[config.mk]
export PLATFORM = asap7
export DESIGN_NAME = hazard_scoreboard
export DESIGN_NICKNAME = d
export VERILOG_FILES = /design/src/rtl/hazard_pkg.sv /design/src/rtl/bypass_sel.sv /design/src/rtl/hazard_scoreboard.sv
export SDC_FILE = /design/constraint.sdc
export NUM_CORES = 1
export LEC_CHECK = 0
export BUFFER_PORTS_ARGS = -buffer_cell BUFx2_ASAP7_75t_R
export CAP_MARGIN = 20
export CORE_UTILIZATION = 60
export CORNER = TC
export DETAILED_ROUTE_END_ITERATION = 12
export PLACE_DENSITY = 0.86
export SLEW_MARGIN = 30
export SYNTH_ARGS = -nofsm -noshare
export SYNTH_HDL_FRONTEND = slang
export SYNTH_SLANG_ARGS = --single-unit
[constraint.sdc]
# times in ps, capacitances in fF
create_clock -name clk_i -period 1220 [get_ports clk_i]
set_clock_uncertainty 15 [all_clocks]
set_input_delay 244 -clock clk_i [delete_from_list [all_inputs] [get_ports clk_i]]
set_output_delay 244 -clock clk_i [all_outputs]
set_load 10 [all_outputs]
[src/rtl/hazard_pkg.sv]
// Shared encodings and pipeline latch-control constants for the hazard scoreboard.
// The bypass encodings are consumed by the EXE operand muxes outside this block.
package hazard_pkg;

    typedef enum logic [1:0] {
        SEL_RF = 2'b00,
        SEL_W  = 2'b01,
        SEL_M  = 2'b10
    } alu_src_sel_e;

    typedef struct packed {
        logic en_f;
        logic en_d;
        logic clear_d;
    } latch_ctrl_t;

    // Normal flow, hazard hold, and branch/jump flush of the front end.
    localparam latch_ctrl_t LATCH_RUN   = '{en_f: 1'b1, en_d: 1'b1, clear_d: 1'b0};
    localparam latch_ctrl_t LATCH_HOLD  = '{en_f: 1'b0, en_d: 1'b0, clear_d: 1'b0};
    localparam latch_ctrl_t LATCH_FLUSH = '{en_f: 1'b1, en_d: 1'b1, clear_d: 1'b1};

endpackage

[src/rtl/bypass_sel.sv]
// Forwarding select for one EXE source operand: MEM result beats WB result, x0 never forwards.
// Purely combinational so the operand mux settles in the same cycle.
module bypass_sel
    import hazard_pkg::*;
#(
    parameter int ADDR_W        = 5,
    parameter int ALU_SRC_SEL_W = 2
) (
    input  logic [ADDR_W-1:0]        rf_src_i,
    input  logic [ADDR_W-1:0]        rf_dst_m_i,
    input  logic                     rf_we_m_i,
    input  logic [ADDR_W-1:0]        rf_dst_w_i,
    input  logic                     rf_we_w_i,
    output logic [ALU_SRC_SEL_W-1:0] alu_src_sel_o
);

    alu_src_sel_e sel;
    logic         src_nz;

    assign src_nz = (rf_src_i != '0);

    // NOTE: every signal written in always_comb gets a default first, so no path can infer a latch.
    always_comb begin
        sel = SEL_RF;
        if (src_nz && rf_we_m_i && (rf_src_i == rf_dst_m_i)) begin
            sel = SEL_M;
        end else if (src_nz && rf_we_w_i && (rf_src_i == rf_dst_w_i)) begin
            sel = SEL_W;
        end
    end

    assign alu_src_sel_o = ALU_SRC_SEL_W'(sel);

endmodule

[src/rtl/hazard_scoreboard.sv]
// Pipeline hazard unit: EXE bypass selects, long-latency pending scoreboard, RAW/WAW stall,
// redirect flush control and a saturating stall-cycle counter.
module hazard_scoreboard
    import hazard_pkg::*;
#(
    parameter int ADDR_W        = 5,
    parameter int NUM_SRC       = 2,
    parameter int ALU_SRC_SEL_W = 2,
    parameter int CNT_W         = 16
) (
    input  logic                             clk_i,
    input  logic                             rst_n_i,
    input  logic [NUM_SRC*ADDR_W-1:0]        rf_src_e_i,
    input  logic [ADDR_W-1:0]                rf_dst_m_i,
    input  logic                             rf_we_m_i,
    input  logic [ADDR_W-1:0]                rf_dst_w_i,
    input  logic                             rf_we_w_i,
    output logic [NUM_SRC*ALU_SRC_SEL_W-1:0] alu_src_sel_o,
    input  logic [NUM_SRC*ADDR_W-1:0]        rf_src_d_i,
    input  logic [NUM_SRC-1:0]               src_used_d_i,
    input  logic [ADDR_W-1:0]                rf_dst_d_i,
    input  logic                             rf_we_d_i,
    input  logic [ADDR_W-1:0]                rf_dst_e_i,
    input  logic                             mem2rf_e_i,
    input  logic                             long_issue_e_i,
    input  logic                             long_done_i,
    input  logic [ADDR_W-1:0]                long_dst_i,
    input  logic                             redirect_e_i,
    output logic                             latch_en_f_o,
    output logic                             latch_clear_d_o,
    output logic                             latch_en_d_o,
    output logic                             busy_o,
    output logic [CNT_W-1:0]                 stall_cnt_o
);

    localparam int              NREG    = 1 << ADDR_W;
    localparam logic [CNT_W-1:0] CNT_MAX = '1;

    logic [NREG-1:0]    pending_q;
    logic [NREG-1:0]    pending_d;
    logic               busy_q;
    logic [CNT_W-1:0]   stall_cnt_q;
    logic [NUM_SRC-1:0] raw_hit;
    logic               waw_hit;
    logic               hazard;
    logic               stall;
    latch_ctrl_t        ctrl;

    // Per-port forwarding and RAW detection share the same generate loop.
    for (genvar k = 0; k < NUM_SRC; k++) begin : g_port
        logic [ADDR_W-1:0] src_d;
        logic              exe_hit;

        assign src_d   = rf_src_d_i[k*ADDR_W +: ADDR_W];
        // A load or a long op in EXE cannot forward in time; its destination is not yet valid.
        assign exe_hit = (src_d == rf_dst_e_i) && (mem2rf_e_i || long_issue_e_i);
        assign raw_hit[k] = src_used_d_i[k] && (src_d != '0) && (exe_hit || pending_q[src_d]);

        bypass_sel #(
            .ADDR_W        (ADDR_W),
            .ALU_SRC_SEL_W (ALU_SRC_SEL_W)
        ) u_bypass_sel (
            .rf_src_i      (rf_src_e_i[k*ADDR_W +: ADDR_W]),
            .rf_dst_m_i    (rf_dst_m_i),
            .rf_we_m_i     (rf_we_m_i),
            .rf_dst_w_i    (rf_dst_w_i),
            .rf_we_w_i     (rf_we_w_i),
            .alu_src_sel_o (alu_src_sel_o[k*ALU_SRC_SEL_W +: ALU_SRC_SEL_W])
        );
    end

    assign waw_hit = rf_we_d_i && (rf_dst_d_i != '0) && pending_q[rf_dst_d_i];
    assign hazard  = (|raw_hit) || waw_hit;
    assign stall   = hazard && !redirect_e_i;

    // Clear is applied before set so a same-cycle issue to a retiring register keeps it pending.
    always_comb begin
        pending_d = pending_q;
        if (long_done_i) begin
            pending_d[long_dst_i] = 1'b0;
        end
        if (long_issue_e_i && (rf_dst_e_i != '0)) begin
            pending_d[rf_dst_e_i] = 1'b1;
        end
    end

    // NOTE: state registers use non-blocking assignments so every flop samples pre-edge values.
    // NOTE: the pending vector is reset explicitly; stale bits would stall forever after reset.
    always_ff @(posedge clk_i or negedge rst_n_i) begin
        if (!rst_n_i) begin
            pending_q <= '0;
            busy_q    <= 1'b0;
        end else begin
            pending_q <= pending_d;
            busy_q    <= |pending_d;
        end
    end

    always_ff @(posedge clk_i or negedge rst_n_i) begin
        if (!rst_n_i) begin
            stall_cnt_q <= '0;
        end else if (stall && (stall_cnt_q != CNT_MAX)) begin
            stall_cnt_q <= stall_cnt_q + CNT_W'(1);
        end
    end

    // Redirect flushes DE regardless of any hazard on the wrong-path instruction.
    always_comb begin
        ctrl = LATCH_RUN;
        if (redirect_e_i) begin
            ctrl = LATCH_FLUSH;
        end else if (hazard) begin
            ctrl = LATCH_HOLD;
        end
    end

    assign latch_en_f_o    = ctrl.en_f;
    assign latch_en_d_o    = ctrl.en_d;
    assign latch_clear_d_o = ctrl.clear_d;
    assign busy_o          = busy_q;
    assign stall_cnt_o     = stall_cnt_q;

endmodule

==> results.sh, run 1 <==
export IMPL_via_per_inst=7.58
export IMPL_ant_nets=0
export IMPL_grt_pass1_wl_um=2180
export IMPL_clkTransAtPathRegs_ps=44
export IMPL_numClockSinks=49
export IMPL_syn_cell_area_um2=59.4
export IMPL_ys_types=34
export IMPL_drc=0
export IMPL_placed_cells=638
export IMPL_finalNetCount=631
export IMPL_grt_pass1_vias=4621
export IMPL_numCtsBuffers=5
export IMPL_cts_tree="built"
export IMPL_hold_buffers=0
export IMPL_tns_ps=0
export IMPL_cts_setup_buffers=0
export IMPL_ys_flop_type="DFFASRHQNx1"
export IMPL_dieArea_um2=143
export IMPL_critPathLaunchType="input pin"
export IMPL_syn_inst=464
export IMPL_final_period_utilization_pct=71.0
export IMPL_irDropWorstVdd_uv=826
export IMPL_ys_ff_latch=49
export IMPL_required_ps=961
export IMPL_yosysMostFrequentCell="AO21x1"
export IMPL_layout_drive_gt1_share_pct=34.2
export IMPL_dieWidth_um=11.9
export IMPL_wl_um=1390
export IMPL_stdcell_count=648
export IMPL_grt_overflow_total=0
export IMPL_endpoint_kind="primary output"
export IMPL_hold_violations=0
export IMPL_power_density_mw_per_mm2=2680
export IMPL_fp_dieH_um=11.9
export IMPL_insertion_delay_ps=58
export IMPL_diodes=0
export IMPL_dr_pass1_iters=4
export IMPL_fillCellCount=522
export IMPL_cts_resized=0
export IMPL_synth_top_area_share_pct=31.3
export IMPL_min_path_type="reg -> reg"
export IMPL_setup_viol=0
export IMPL_hold_ws_ps=41.5
export IMPL_port_buffers=79
export IMPL_hpwl_um=1120
export IMPL_area_growth_pct=15.5
export IMPL_async_flop_share_pct=100
export IMPL_r2r_start="stall_cnt_o[1]"
export IMPL_crit_end="latch_en_d_o"
export IMPL_wl_per_cell_um=2.15
export IMPL_period_minus_slack_ps=867
export IMPL_rsz0062_at_grt="no"
export IMPL_track_usage_pct=12.1
export IMPL_synth_area_leaders="DFFASRHQNx1 (31%), XNOR2x2 (9.5%), AO21x1 (8.3%), NAND2x1 (5.3%), OAI21x1 (5.3%)"
export IMPL_htree_levels=2
export IMPL_reg2reg_slack_ps=734
export IMPL_leakage_nw=46.9
export IMPL_cp_arrival_ps=608
export IMPL_criticalPathCategory="in -> out"
export IMPL_ios=80
export IMPL_drtIter0Drc=169
export IMPL_num_vias=4909
export IMPL_initial_core_util_pct=61.8
export IMPL_r2r_end="stall_cnt_o[8]"
export IMPL_maxCapViolations=0
export IMPL_cp_max_fo=27
export IMPL_reg2reg_depth=9
export IMPL_crit_path_start="rf_dst_d_i[0]"
export IMPL_clockBufferDepth=2
export IMPL_relSlewSlack_pct=63.3
export IMPL_fmax_mhz=1150
export IMPL_drv_slew=0
export IMPL_avgSynthCellArea_um2=0.128
export IMPL_core_um2=96.1
export IMPL_synth_commonest_cells="AO21x1 (56), INVx1 (55), DFFASRHQNx1 (49)"
export IMPL_grt_max_degree=50
export IMPL_ys_seq_area_share_pct=31.3
export IMPL_num_rows=36
export IMPL_synth_warnings=1
export IMPL_synth_top_cell_by_area="DFFASRHQNx1"
export IMPL_clockRootBuffer="BUFx2"
export IMPL_gp_congestion=0.664
export IMPL_tightestPinTransition_ps=117
export IMPL_outcome="finished clean"
logic make-up after synthesis:
group           count (synthesis)  synth area share, %
other cells                     1               0.0737
xor+xnor                       40                 10.9
compound gates                137                 25.3
flops                          49                 31.3
simple gates                  157                 25.0
buf+inv                        80                 7.44
critical path, cell delays in order:
cell and delay [ps]:
BUFx2 51, INVx1 64, NAND2x1 15, AO33x2 43, OR4x1 37, AO22x1 27, AO222x2 50, NAND2x1 25
BUFx2 44
layout by cell type (no fill, tap or decap), types with 3 or more instances in the layout:
master	count
AO22x1	9
XNOR2x2	35
AND4x1	9
OAI21x1	27
OR2x2	3
DFFASRHQNx1	49
AND3x1	17
XNOR2x1	5
AOI221x1	4
AO33x2	3
OA211x2	18
NOR2x1	7
OR4x2	5
AND2x2	34
OR5x1	9
BUFx2	84
TIEHIx1	49
OR4x1	8
NAND2x1	36
AOI21x1	9
OR3x1	23
OA21x2	5
AO21x1	56
INVx1	55
power breakdown:
| group | total (mW) | switching [mW] | internal, mW |
|---|---|---|---|
| Sequential | 0.0749 | 0.0166 | 0.0584 |
| Combinational | 0.0860 | 0.0482 | 0.0378 |
| Clock | 0.0230 | 0.0153 | 0.00770 |
| Total | 0.184 | 0.0801 | 0.104 |
metrics by stage:
step           cell area [um^2]  setup slack, ps  utilization, %  power (mW)
6_report                   68.5              353            71.3       0.184
5_1_grt                    68.5              344            71.3       0.189
4_1_cts                    68.0              357            70.8       0.183
3_5_place_dp               67.3              357            70.1       0.161
3_3_place_gp               67.3              361            70.1       0.160
2_1_floorplan              61.5              364               -       0.143
worst min-delay path by stage:
stage                          from         endpoint  slack (ps)  cells past startpoint
floorplan           stall_cnt_o[15]  stall_cnt_o[15]          42                      1
global placement    stall_cnt_o[15]  stall_cnt_o[15]          43                      1
detailed placement  stall_cnt_o[15]  stall_cnt_o[15]          44                      1
CTS                 stall_cnt_o[15]  stall_cnt_o[15]          42                      1
global route        stall_cnt_o[15]  stall_cnt_o[15]          44                      1
finish              stall_cnt_o[15]  stall_cnt_o[15]          42                      1
per-layer routing:
| layer | routed length [um] | vias to the layer above | GRT usage (%) |
|---|---|---|---|
| M7 | 0 | - | 0 |
| M3 | 699 | 449 | 25.2 |
| M6 | 3 | 0 | 0 |
| M2 | 449 | 2614 | 26.9 |
| M1 | - | 1791 | - |
| M5 | 41 | 2 | 3.19 |
| M4 | 200 | 53 | 3.68 |
area by class of cell:
| cell class | instances | area (um^2) | area share [%] |
|---|---|---|---|
| Clock buffer | 6 | 0.539 | 0.787 |
| Tie cell | 49 | 2.14 | 3.13 |
| Sequential cell | 49 | 18.6 | 27.1 |
| Timing Repair Buffer | 81 | 6.28 | 9.17 |
| Clock inverter | 2 | 0.160 | 0.234 |
| Multi-Input combinational cell | 334 | 36.3 | 53.0 |
| Inverter | 55 | 2.41 | 3.51 |
| Tap cell | 72 | 2.10 | 3.06 |
flip-flops by register name (all words and copies together) (netlist names):
name and cells:
pending_q 32, stall_cnt_o 16, busy_o 1
(Power assumes the default switching activity.)
==> inputs of run 2 (changes only) <==
--- a/config.mk
+++ b/config.mk
@@ -7,10 +7,10 @@
 export LEC_CHECK = 0
 export BUFFER_PORTS_ARGS = -buffer_cell BUFx2_ASAP7_75t_R
 export CAP_MARGIN = 20
-export CORE_UTILIZATION = 60
+export CORE_UTILIZATION = 58
 export CORNER = TC
 export DETAILED_ROUTE_END_ITERATION = 12
-export PLACE_DENSITY = 0.86
+export PLACE_DENSITY = 0.83
 export SLEW_MARGIN = 30
 export SYNTH_ARGS = -nofsm -noshare
 export SYNTH_HDL_FRONTEND = slang
==> constraint.sdc (replaced) <==
# times in ps, capacitances in fF
create_clock -name clk_i -period 850 [get_ports clk_i]
set_clock_uncertainty 15 [all_clocks]
set_input_delay 170 -clock clk_i [delete_from_list [all_inputs] [get_ports clk_i]]
set_output_delay 170 -clock clk_i [all_outputs]
set_load 10 [all_outputs]
==> run 2 against run 1 <==
  * Critical path depth unchanged
  * Largest power group unchanged
  * Count of clock-buffer cells in the layout rose by 2
  * Final cell count rose by 0.31%
  * Setup slack got worse by 220 ps
  * Wire length fell by 0.14%
  * Power up 46%
  * Worst hold slack improved by 0.24 ps
  * Global-route usage shrank 0.59 points
  * Utilization shrank 2.8 points
  * Sequential share of layout area is 0.080 points lower
  * Register-to-register slack got worse by 370 ps
  * Highest routed layer is now M5
  * Non-clock buffer count unchanged
==> results.sh, run 2 (same netlist as run 1, synthesis figures left out) <==
export IMPL_numCtsBuffers=5
export IMPL_cts_tree="built"
export IMPL_dieArea_um2=147
export IMPL_relSlewSlack_pct=64.0
export IMPL_final_common_cell="BUFx2"
export IMPL_dr_pass1_iters=4
export IMPL_dr_wl_m3_um=708
export IMPL_tightestPinTransition_ps=115
export IMPL_multi_input_area_um2=36.3
export IMPL_insertion_delay_ps=58
export IMPL_hold_violations=0
export IMPL_dr_wl_m4_um=173
export IMPL_layout_drive_gt1_share_pct=34.2
export IMPL_dieWidth_um=12.1
export IMPL_hold_ws_ps=41.7
export IMPL_port_buffers=79
export IMPL_most_common_layout_cells="BUFx2 (85), AO21x1 (56), INVx1 (55)"
export IMPL_grt_overflow_total=0
export IMPL_largest_reg_flops=32
export IMPL_final_period_utilization_pct=84.8
export IMPL_leakage_nw=47.1
export IMPL_cts_resized=0
export IMPL_cp_max_fo=27
export IMPL_top_register="pending_q"
export IMPL_htree_levels=2
export IMPL_min_path_type="reg -> reg"
export IMPL_num_rows=37
export IMPL_utilization_pct=68.5
export IMPL_fp_dieH_um=12.1
export IMPL_fmax_mhz=1390
export IMPL_drc=0
export IMPL_initial_core_util_pct=59.2
export IMPL_wl_per_cell_um=2.14
export IMPL_dr_max_layer_used="M5"
export IMPL_track_usage_pct=11.5
export IMPL_hp_start="stall_cnt_o[15]"
export IMPL_cp_arrival_ps=536
export IMPL_seq_area_um2=18.6
export IMPL_grt_max_degree=50
export IMPL_num_vias=4783
export IMPL_ant_nets=0
export IMPL_fillCellCount=573
export IMPL_maxCapViolations=0
export IMPL_wl_m2_um=467
export IMPL_clockBufferDepth=2
export IMPL_ios=80
export IMPL_finalNetCount=631
export IMPL_hold_buffers=0
export IMPL_required_ps=665
export IMPL_area_growth_pct=15.8
export IMPL_hpwl_um=1120
export IMPL_clockRootBuffer="BUFx2"
export IMPL_grt_pass1_wl_um=2180
export IMPL_tns_ps=0
export IMPL_drv_slew=0
export IMPL_power_density_mw_per_mm2=3910
export IMPL_clkTransAtPathRegs_ps=42
export IMPL_rsz0062_at_grt="no"
export IMPL_cts_setup_buffers=0
export IMPL_setup_viol=0
export IMPL_criticalPathCategory="in -> out"
export IMPL_drtIter0Drc=149
export IMPL_diodes=0
export IMPL_critPathLaunchType="input pin"
export IMPL_via_per_inst=7.36
export IMPL_outcome="finished clean"
export IMPL_crit_path_start="rf_dst_d_i[0]"
export IMPL_numClockSinks=49
export IMPL_period_minus_slack_ps=721
export IMPL_grt_pass1_vias=4405
export IMPL_core_um2=100
export IMPL_gp_congestion=0.614
export IMPL_endpoint_kind="primary output"
export IMPL_wl_um=1390
export IMPL_irDropWorstVdd_uv=1360
export IMPL_r2r_start="stall_cnt_o[1]"
[run 2: cell types whose count changed in the layout (fill, tap and decap cells not counted), sizes merged]
cell  before  now
BUF       87   89
INV       57   55
[run 2: area by class of cell]
cell class                 instances  area share (%)
multi-input combinational        334            52.8
sequential                        49            27.0
inverter                          55            3.50
tap                               74            3.14
timing repair buffer              81            9.14
clock buffer                       8            1.23
tie                               49            3.12
[run 2: path summary, 6_finish.rpt]
kind,end,slack [ps],depth (start not counted)
max,latch_en_f_o,129,9
min in group asynchronous,pending_q[15],86,1
min reg2reg,stall_cnt_o[15],42,1
max in group asynchronous,stall_cnt_o[13],648,3
min,stall_cnt_o[15],42,1
max reg2reg,stall_cnt_o[8],367,9
[run 2: through the flow]
stage	setup WS [ps]	power, mW	area, um^2	cells
6_report	129	0.269	68.7	650
5_1_grt	120	0.277	68.7	650
4_1_cts	133	0.267	68.2	648
3_5_place_dp	133	0.231	67.4	640
3_3_place_gp	140	0.229	67.4	640
2_1_floorplan	142	0.205	61.5	512
[run 2: per-layer routing]
| layer | track usage (%) | vias to the layer above |
|---|---|---|
| M1 | - | 1790 |
| M2 | 25.3 | 2495 |
| M3 | 23.9 | 451 |
| M4 | 3.81 | 47 |
| M5 | 2.85 | 0 |
| M6 | 0 | 0 |
| M7 | 0 | - |
[run 2: critical path, stage by stage]
cell and delay [ps]:
BUFx2 52, INVx1 65, NAND2x1 16, AO33x2 43, OR4x1 37, AO22x1 27
AO222x2 50, NAND2x1 25, BUFx2 44
[run 2: power breakdown]
part | switching [mW] | internal, mW | leakage [nW]
clock network | 0.0209 | 0.0170 | 1.02
registers | 0.0236 | 0.0838 | 9.11
logic | 0.0693 | 0.0542 | 37.0
